===== config.mk =====
export PLATFORM = asap7
export DESIGN_NAME = alu_arbiter
export DESIGN_NICKNAME = d
export VERILOG_FILES = /design/src/rtl/alu_arbiter.sv
export SDC_FILE = /design/constraint.sdc
export NUM_CORES = 1
export LEC_CHECK = 0
export BUFFER_PORTS_ARGS = -buffer_cell BUFx2_ASAP7_75t_R
export CORE_ASPECT_RATIO = 1.25
export CORE_MARGIN = 0.5
export CORE_UTILIZATION = 44
export CORNER = BC
export DETAILED_ROUTE_END_ITERATION = 10
export PLACE_DENSITY = 0.82
export SYNTH_ARGS = -nofsm -noshare
export SYNTH_HDL_FRONTEND = slang
export SYNTH_SLANG_ARGS = --single-unit

===== constraint.sdc =====
# times in ps, capacitances in fF
create_clock -name clk -period 185 [get_ports clk]
set_input_delay 18.5 -clock clk [delete_from_list [all_inputs] [get_ports clk]]
set_output_delay 18.5 -clock clk [all_outputs]
set_load 1 [all_outputs]

===== src/rtl/alu_arbiter.sv =====
// alu_arbiter: round-robin sharing of one registered add/sub ALU between two ports.
module alu_arbiter #(
  parameter int DATA_BITS = 8
) (
  input  logic                 clk,
  input  logic                 reset,
  input  logic                 req_valid_0,
  output logic                 req_ready_0,
  input  logic [DATA_BITS-1:0] req_a_0,
  input  logic [DATA_BITS-1:0] req_b_0,
  input  logic                 req_sub_0,
  input  logic                 req_valid_1,
  output logic                 req_ready_1,
  input  logic [DATA_BITS-1:0] req_a_1,
  input  logic [DATA_BITS-1:0] req_b_1,
  input  logic                 req_sub_1,
  output logic                 rsp_valid_0,
  input  logic                 rsp_ready_0,
  output logic [DATA_BITS-1:0] rsp_result_0,
  output logic                 rsp_cout_0,
  output logic                 rsp_zero_0,
  output logic                 rsp_valid_1,
  input  logic                 rsp_ready_1,
  output logic [DATA_BITS-1:0] rsp_result_1,
  output logic                 rsp_cout_1,
  output logic                 rsp_zero_1,
  output logic [DATA_BITS-1:0] alu_a,
  output logic [DATA_BITS-1:0] alu_b,
  output logic                 alu_cin,
  input  logic [DATA_BITS-1:0] alu_result,
  input  logic                 alu_cout,
  input  logic                 alu_zero
);
  logic inflight_valid, inflight_id, last_grant;
  logic elig_0, elig_1, grant_0, grant_1;
  always_comb begin
    elig_0 = !reset && req_valid_0 && !(inflight_valid && !inflight_id) && (!rsp_valid_0 || rsp_ready_0);
    elig_1 = !reset && req_valid_1 && !(inflight_valid && inflight_id) && (!rsp_valid_1 || rsp_ready_1);
    // last_grant = 1 means port 1 won last, so port 0 takes the tie
    grant_0 = elig_0 && (!elig_1 || last_grant);
    grant_1 = elig_1 && (!elig_0 || !last_grant);
    req_ready_0 = grant_0;
    req_ready_1 = grant_1;
    alu_a = grant_0 ? req_a_0 : grant_1 ? req_a_1 : '0;
    alu_b = grant_0 ? req_b_0 : grant_1 ? req_b_1 : '0;
    alu_cin = grant_0 ? req_sub_0 : (grant_1 && req_sub_1);
  end
  always_ff @(posedge clk) begin
    if (reset) begin
      inflight_valid <= 1'b0;
      inflight_id <= 1'b0;
      last_grant <= 1'b1;
      rsp_valid_0 <= 1'b0;
      rsp_result_0 <= '0;
      rsp_cout_0 <= 1'b0;
      rsp_zero_0 <= 1'b0;
      rsp_valid_1 <= 1'b0;
      rsp_result_1 <= '0;
      rsp_cout_1 <= 1'b0;
      rsp_zero_1 <= 1'b0;
    end else begin
      inflight_valid <= grant_0 || grant_1;
      if (grant_0 || grant_1) begin
        inflight_id <= grant_1;
        last_grant <= grant_1;
      end
      // capture beats consume when both land on the same edge
      if (inflight_valid && !inflight_id) begin
        rsp_valid_0 <= 1'b1;
        rsp_result_0 <= alu_result;
        rsp_cout_0 <= alu_cout;
        rsp_zero_0 <= alu_zero;
      end else if (rsp_ready_0) rsp_valid_0 <= 1'b0;
      if (inflight_valid && inflight_id) begin
        rsp_valid_1 <= 1'b1;
        rsp_result_1 <= alu_result;
        rsp_cout_1 <= alu_cout;
        rsp_zero_1 <= alu_zero;
      end else if (rsp_ready_1) rsp_valid_1 <= 1'b0;
    end
  end
endmodule


==> results.toml, run 1 <==
[logic_synthesis]
ys_types = 19
yosys-top-cells-count = "27 x INVx1, 25 x DFFHQNx1, 20 x OA211x2"
yosysSeqAreaShare_pct = 41.1
syn_avg_cell_area_um2 = 0.125
synth_top_cell_by_area = "DFFHQNx1"
synth_nets = 192
syn-instance-count = 142
ys_async_sr_fraction_pct = 0
synth_area_um2 = 17.8
yosys_warnings = 1
ys_seq_elements = 25
ys_top_cells_by_area = "DFFHQNx1 41%, OA211x2 13%, AO32x2 6.7%, INVx1 6.7%, AO32x1 5.9%"
synth_flop_cell = "DFFHQNx1"
synth.most_common_cell = "INVx1"
yosysTopAreaCellShare_pct = 41.1

[timing]
drv_slew = 0
tightestPinTransition_ps = 62.8
finalWorstSetupSlack_ps = -24.8
slew_headroom_pct = 80.4
min_period_ps = 210
fmax_mhz = 4770
rsz0062_at_grt = "yes"
setup-violations-final = 19
whs_ps = 0.940
period_share_pct = 113
hold_violations = 0
skew_ps = 3.03

[floorplanning]
start_util_pct = 45.0
die_w_um = 6.68
boundaryPins = 91
core_um2 = 39.4
dieArea_um2 = 54.1
std_cell_rows = 26
chipHeight_um = 8.10

[drt]
drcViolationCount = 0
detail-route-antenna-nets = 0
wirelength_um = 439
drt_iter0_markers = 66
wire_per_inst_um = 1.45
vias = 1749
avgViaCountPerCell = 5.77
drt_pass1_iterations = 4

[placed_design]
place_inst = 280
gp_congestion = 0.602
post-dp-hpwl_um = 321
pre_cts_slack_ps = 9.27
io_buffers = 90

[finish]
antenna_cells = 0
filler_cell_count = 218
drive_above_1_share_pct = 65.7
fin_cells = 303
seq_area_um2 = 7.29
multi_input_area_um2 = 8.73
area_growth_pct = 60.5
nets = 302

[outcome]
status = "finished with violations"
violations = "negative setup slack"

[cts]
path_clk_slew_ps = 29
root_buffer = "BUFx2"
clk_latency_ps = 36
clock-sinks = 25
cts_tree = "built"
cts_max_path_buffers = 2
cts_made_buffers = 3
htree_levels = 1

[grt]
grt_overflow = 0
grt_pass1_vias = 1814
grt.total_usage_pct = 9.97
grt_max_degree = 21
grt_pass1_wl_um = 706

[power]
ir_drop_mv = 11.2
p_leak_nw = 18.5
power.density_nw_per_um2 = 18000
total_power_uw = 514

[worst_setup_path]
worstPathArrival_ps = 191
crit_required_ps = 167
reg2reg_to = "rsp_zero_1$_SDFFE_PP0P_"
reg2reg_depth = 6
cp-start-kind = "flop"
r2r_start = "inflight_id$_SDFFE_PP0P_"
r2r_setup_slack_ps = 9
path_class = "reg2out"
path_max_fanout = 5
cp-end-kind = "output port"

[worst_hold_path]
whs_path_depth = 2
hp-class = "in2reg"
hp-start = "alu_result[3]"
hold_end = "rsp_result_0[3]$_SDFFE_PP0P_"

[job]
max_cap_viol_count = 0
flip-flops by register name (all words and copies together) (netlist names):
name            cells
rsp_valid_0         1
inflight_valid      1
rsp_cout_1          1
last_grant          1
rsp_result_1        8
inflight_id         1
rsp_zero_1          1
rsp_cout_0          1
rsp_valid_1         1
rsp_zero_0          1
rsp_result_0        8
worst max-delay path by stage:
stage | from | end | slack [ps] | depth (start not counted)
final | inflight_valid$_SDFF_PP0_ | alu_b[1] | -25 | 6
after global routing | inflight_id$_SDFFE_PP0P_ | alu_b[1] | -29 | 7
after CTS | inflight_valid$_SDFF_PP0_ | alu_a[2] | -24 | 6
after detailed placement | inflight_valid$_SDFF_PP0_ | alu_b[1] | 9 | 5
after global placement | inflight_valid$_SDFF_PP0_ | alu_b[6] | 10 | 5
after floorplan | inflight_id$_SDFFE_PP0P_ | alu_a[5] | 14 | 5
repair_timing:
item                                    in CTS  in global routing
hold buffers                                 1                  7
endpoints found under the hold margin        2                 10
setup buffers                                5                  0
resized for setup                           32                  9
endpoints found under the setup margin      19                 19
pin swaps                                    9                 13
cloned                                       6                  0
metrics by stage:
stage / area, um2 / setup TNS [ps] / utilization, %
after floorplan: 17.8 / 0 / -
after global placement: 25.6 / 0 / 65.1
after detailed placement: 25.6 / 0 / 65.1
after CTS: 27.7 / -398 / 70.3
after global routing: 28.5 / -494 / 72.3
final: 28.5 / -405 / 72.3
worst max-delay path: stages (launching register included):
cell and delay, ps:
DFFHQNx1 44, OA22x2 21, AND3x4 23, NAND2x2 12
BUFx6f 17, AO32x2 24, BUFx3 13
final cells by class:
class                      count  area share (%)
clock buffer                   4            1.02
inverter                      27            4.30
multi-input combinational     79            30.6
sequential                    25            25.6
tap                           52            5.32
timing repair buffer         116            33.1
placed cells by master (no fill, tap or decap):
| cell | synthesis | layout |
|---|---|---|
| OA21x2 | 1 | 2 |
| NAND2x2 | 0 | 2 |
| OA22x2 | 1 | 1 |
| BUFx6f | 1 | 8 |
| INVx2 | 0 | 1 |
| OR2x2 | 3 | 3 |
| INVx3 | 0 | 1 |
| AO32x2 | 9 | 9 |
| AND2x4 | 0 | 1 |
| NOR2x1 | 2 | 2 |
| AND3x4 | 1 | 2 |
| OA211x2 | 20 | 20 |
| OR3x1 | 2 | 2 |
| AND2x2 | 4 | 3 |
| AOI21x1 | 1 | 1 |
| BUFx3 | 0 | 28 |
| AO21x1 | 10 | 10 |
| BUFx2 | 11 | 84 |
| OAI21x1 | 2 | 2 |
| INVx1 | 27 | 25 |
| NAND2x1 | 12 | 10 |
| AO32x1 | 9 | 9 |
| DFFHQNx1 | 25 | 25 |
power by group:
part	switching (mW)	total, mW	internal (mW)
clock network	0.0594	0.0885	0.0291
logic	0.0736	0.188	0.114
registers	0.00893	0.238	0.229
kinds of logic after synthesis:
group | after synthesis | synth area share [%]
flip-flops | 25 | 41.1
AND/OR/NAND/NOR | 25 | 13.0
AO/OA/AOI/OAI | 53 | 34.0
buffers and inverters | 39 | 12.0
layer usage:
| metal | GRT usage [%] | share of wire [%] | wire (um) | vias up |
|---|---|---|---|---|
| M7 | 0 | 0 | 0 | - |
| M6 | 0 | 0 | 0 | 0 |
| M5 | 2.84 | 2.3 | 10 | 0 |
| M4 | 6.19 | 15 | 64 | 18 |
| M3 | 20.7 | 49 | 216 | 133 |
| M2 | 18.7 | 34 | 148 | 878 |
| M1 | - | - | - | 720 |
(Power assumes the default switching activity.)
==> run 2, diff against run 1 <==
BUFFER_PORTS_ARGS = default   (was -buffer_cell BUFx2_ASAP7_75t_R)
CORE_UTILIZATION = 61   (was 44)
DONT_BUFFER_PORTS = 1   (was default)
PLACE_DENSITY = 0.79   (was 0.82)
==> results.toml, run 2 (same netlist as run 1, synthesis figures left out) <==
[outcome]
status = "finished with violations"
violations = "negative setup slack"

[cts]
cts_tree = "built"
clock-sinks = 25
clk_latency_ps = 35
root_buffer = "BUFx2"
path_clk_slew_ps = 30
htree_levels = 1
cts_max_path_buffers = 2
cts_made_buffers = 3

[worst_setup_path]
path_class = "reg2out"
r2r_start = "inflight_id$_SDFFE_PP0P_"
path_max_fanout = 10
cp-start-kind = "flop"
crit_required_ps = 167
worstPathArrival_ps = 174
cp-end-kind = "output port"
crit_start = "inflight_id$_SDFFE_PP0P_"

[timing]
setup-violations-final = 17
finalWorstSetupSlack_ps = -7.58
period_share_pct = 104
drv_slew = 0
rsz0062_at_grt = "yes"
hold_violations = 0
fmax_mhz = 5190
min_period_ps = 193
slew_headroom_pct = 79.4
tightestPinTransition_ps = 66.1
tns_ps = -111
skew_ps = 2.62

[power]
p_leak_nw = 12.8
power.density_nw_per_um2 = 21300
ir_drop_mv = 12.9

[floorplanning]
dieArea_um2 = 41.0
chipHeight_um = 7.03
std_cell_rows = 22
boundaryPins = 91
start_util_pct = 62.9
core_um2 = 28.2
die_w_um = 5.83

[grt]
grt_max_degree = 22
grt_pass1_wl_um = 582
grt_overflow = 0
grt_pass1_vias = 1476
grt.total_usage_pct = 10.7

[placed_design]
io_buffers = 0
gp_congestion = 0.568
post-dp-hpwl_um = 259

[finish]
nets = 219
most-common-layout-cells = "27 x INVx1, 24 x DFFHQNx1, 22 x BUFx2"
drive_above_1_share_pct = 47.6
final_common_cell = "INVx1"
multi_input_area_um2 = 8.97
seq_area_um2 = 7.30
final_core_util_pct = 76.0
reg.largest.list = "rsp_result_0 x8, rsp_result_1 x8"
filler_cell_count = 139
antenna_cells = 0
area_growth_pct = 20.8

[drt]
top_layer = "M5"
wirelength_um = 361
vias = 1437
wire_per_inst_um = 1.70
m3WireLength_um = 169
drt_iter0_markers = 38
avgViaCountPerCell = 6.78
drt_pass1_iterations = 4
dr_wl_m4_um = 36
wl_m2_um = 121
drcViolationCount = 0
detail-route-antenna-nets = 0

[worst_hold_path]
hp-start = "alu_zero"
hp-class = "in2reg"

[job]
max_cap_viol_count = 0
## run 2: changes by cell type in the layout (fill, tap and decap cells not counted), sizes merged
| cell | before | now |
|---|---|---|
| BUF | 120 | 34 |
| OA21 | 2 | 4 |
| NAND2 | 12 | 13 |
## run 2: layout make-up
class / instances / area share (%)
inverter: 27 / 5.51
timing repair buffer: 30 / 11.3
clock buffer: 4 / 1.36
sequential: 25 / 34.1
multi-input combinational: 82 / 41.8
tap: 44 / 5.98
## run 2: through the flow
step	instances	power, mW	hold slack, ps	instance area (um2)	setup slack [ps]
floorplan	142	0.342	13.2	17.8	14.0
finish	212	0.456	1.02	21.4	-7.58
CTS	208	0.455	0.218	21.2	-7.77
detailed placement	180	0.350	13.7	18.6	10.2
global route	212	0.467	0.0475	21.4	-12.7
global placement	180	0.348	13.6	18.6	13.6
## run 2: worst max-delay path: stages (launching register included)
cell and delay [ps]:
DFFHQNx1 45, OA22x2 22, AND3x4 26, NAND2x2 13, AO32x2 30
## run 2: final timing paths
check | end | slack (ps) | cells past startpoint
worst max-delay path | alu_b[3] | -8 | 4
worst min-delay path | rsp_zero_1$_SDFFE_PP0P_ | 1 | 2
worst max register to register | rsp_result_1[7]$_SDFFE_PP0P_ | 17 | 5
worst min register to register | rsp_result_1[4]$_SDFFE_PP0P_ | 58 | 2
## run 2: per-layer routing
metal | up-vias | GRT usage, %
M4 | 59 | 3.72
M7 | - | 0
M1 | 559 | -
M5 | 0 | 5.39
M2 | 697 | 21.8
M6 | 0 | 0
M3 | 122 | 21.4
## run 2: timing repair
item | in CTS | in global routing
cloned | 4 | 0
hold buffers | 14 | 4
hold endpoints to repair | 22 | 5
pin swaps | 18 | 6
setup endpoints to repair | 19 | 19
gates resized for setup | 7 | 0
setup buffers | 6 | 0
## run 2: report_power, final
group | switching (mW) | internal [mW] | leakage (nW)
combinational | 0.0614 | 0.0680 | 8.55
sequential | 0.00826 | 0.230 | 4.06
clock | 0.0593 | 0.0291 | 0.174
==> run 3, diff against run 2 <==
CORE_UTILIZATION = 62   (was 61)
CTS_BUF_LIST = BUFx4_ASAP7_75t_R   (was default)
MAX_ROUTING_LAYER = M5   (was default)
PLACE_DENSITY = 0.8   (was 0.79)
SLEW_MARGIN = 20   (was default)
==> results.toml, run 3 (same netlist as run 1, synthesis figures left out) <==
[cts]
path_clk_slew_ps = 19
cts_max_path_buffers = 2
root_buffer = "BUFx4"
clk_latency_ps = 40
cts_tree = "built"
cts_made_buffers = 3
htree_levels = 1
clock-sinks = 25

[drt]
avgViaCountPerCell = 6.73
wire_per_inst_um = 1.69
detail-route-antenna-nets = 0
drt_iter0_markers = 43
wirelength_um = 386
drcViolationCount = 0
vias = 1534
drt_pass1_iterations = 6

[floorplanning]
die_w_um = 5.79
dieArea_um2 = 40.4
core_um2 = 27.9
boundaryPins = 91
std_cell_rows = 22
chipHeight_um = 6.98
start_util_pct = 63.6

[power]
power_frac_seq_pct = 49.2
p_leak_nw = 14.2
clockPowerShare_pct = 22.8
power.density_nw_per_um2 = 21300
ir_drop_mv = 11.7
total_power_uw = 486
p_comb_share_pct = 28.0
p_int_uw = 357
netSwitchingPower_uw = 129
swShare_pct = 26.6

[placed_design]
io_buffers = 0
gp_congestion = 0.615
post-dp-hpwl_um = 260

[worst_setup_path]
path_depth = 5
cp_num_buf_inv = 1
path_class = "reg2out"
cpPeakStageDelay_ps = 45
cp-end-kind = "output port"
reg2reg_depth = 8
worst_path_max_delay_cell = "DFFHQNx1"
path_max_fanout = 9
crit_family = "compound AO/OA/AOI/OAI gates"
cp-start-kind = "flop"
r2r_start = "inflight_valid$_SDFF_PP0_"
crit_required_ps = 167
cp_cell_sequence = "OA22x2 -> AND3x4 -> NAND2x2 -> BUFx6f -> AO32x1"
crit_start = "inflight_valid$_SDFF_PP0_"
reg2reg_to = "inflight_id$_SDFFE_PP0P_"
r2r_setup_slack_ps = 12
worstPathArrival_ps = 183
cp-endpoint = "alu_a[1]"

[grt]
grt.total_usage_pct = 15.2
grt_overflow = 0
grt_pass1_wl_um = 630
grt_pass1_vias = 1557
grt_max_degree = 22

[timing]
hold_violations = 0
skew_ps = 1.74
tightestPinTransition_ps = 63.6
whs_ps = 2.14
period_share_pct = 109
rsz0062_at_grt = "yes"
drv_slew = 0
min_period_ps = 202
setup-violations-final = 19
tns_ps = -279
fmax_mhz = 4950
slew_headroom_pct = 80.1
finalWorstSetupSlack_ps = -16.9

[finish]
filler_cell_count = 135
multi_input_area_um2 = 8.62
area_growth_pct = 28.2
most-common-layout-cells = "36 x BUFx2, 27 x INVx1, 25 x DFFHQNx1"
antenna_cells = 0
reg.largest.list = "rsp_result_0 x8, rsp_result_1 x8"
drive_above_1_share_pct = 51.6
seq_area_um2 = 7.29
final_common_cell = "BUFx2"
nets = 235

[outcome]
violations = "negative setup slack"
status = "finished with violations"

[worst_hold_path]
hp-class = "in2reg"

[job]
max_cap_viol_count = 0
run 3: changes by cell type in the layout (fill, tap and decap cells not counted), sizes merged:
cell   before  now
BUF        34   53
OA21        4    2
NAND2      13   12
run 3: metrics by stage:
step | setup slack [ps] | cells | util, % | cell area [um2]
after floorplan | 14.0 | 142 | - | 17.8
after global placement | 13.1 | 180 | 66.9 | 18.7
after detailed placement | 9.59 | 180 | 66.9 | 18.7
after CTS | -16.2 | 226 | 81.0 | 22.6
after global routing | -21.8 | 228 | 81.6 | 22.8
final | -16.9 | 228 | 81.6 | 22.8
run 3: area by class of cell:
type | instances | share of cell area [%]
clock buffer | 4 | 1.79
inverter | 27 | 5.19
multi-input combinational | 79 | 37.8
sequential | 25 | 32.0
tap | 44 | 5.63
timing repair buffer | 49 | 17.5
run 3: repair_timing:
item | in CTS | in global routing
gates resized for setup | 9 | 0
hold buffers | 36 | 0
pin swaps | 13 | 2
setup buffers | 3 | 2
cloned | 3 | 0
hold endpoints to repair | 23 | 0
endpoints found under the setup margin | 19 | 19
run 3: routing by layer:
layer	track usage, %	routed length (um)
M7	-	0
M6	-	0
M5	4.96	29
M4	4.07	44
M3	24.0	186
M2	24.2	125
run 3: power groups by stage:
stage,logic (mW),registers [mW],clock network (mW)
floorplan,0.0959,0.246,0
global placement,0.102,0.246,0
detailed placement,0.103,0.247,0
CTS,0.134,0.239,0.111
global route,0.142,0.239,0.118
finish,0.136,0.239,0.111
run 3: worst register-to-register path: stages (launching register included):
cell      delay (ps)
DFFHQNx1          45
OA22x2            22
AND3x4            23
NAND2x2           11
BUFx6f            18
BUFx3             15
AOI21x1            8
BUFx2             13
BUFx2             12
run 3: how the worst min path moves through the flow:
stage | start | to | slack, ps | cells after the start
floorplan | reset | inflight_id$_SDFFE_PP0P_ | 13 | 1
global placement | reset | inflight_id$_SDFFE_PP0P_ | 14 | 1
detailed placement | reset | inflight_id$_SDFFE_PP0P_ | 14 | 1
CTS | req_valid_1 | inflight_valid$_SDFF_PP0_ | 2 | 2
global route | req_valid_1 | inflight_valid$_SDFF_PP0_ | 1 | 2
finish | req_valid_1 | inflight_valid$_SDFF_PP0_ | 2 | 2
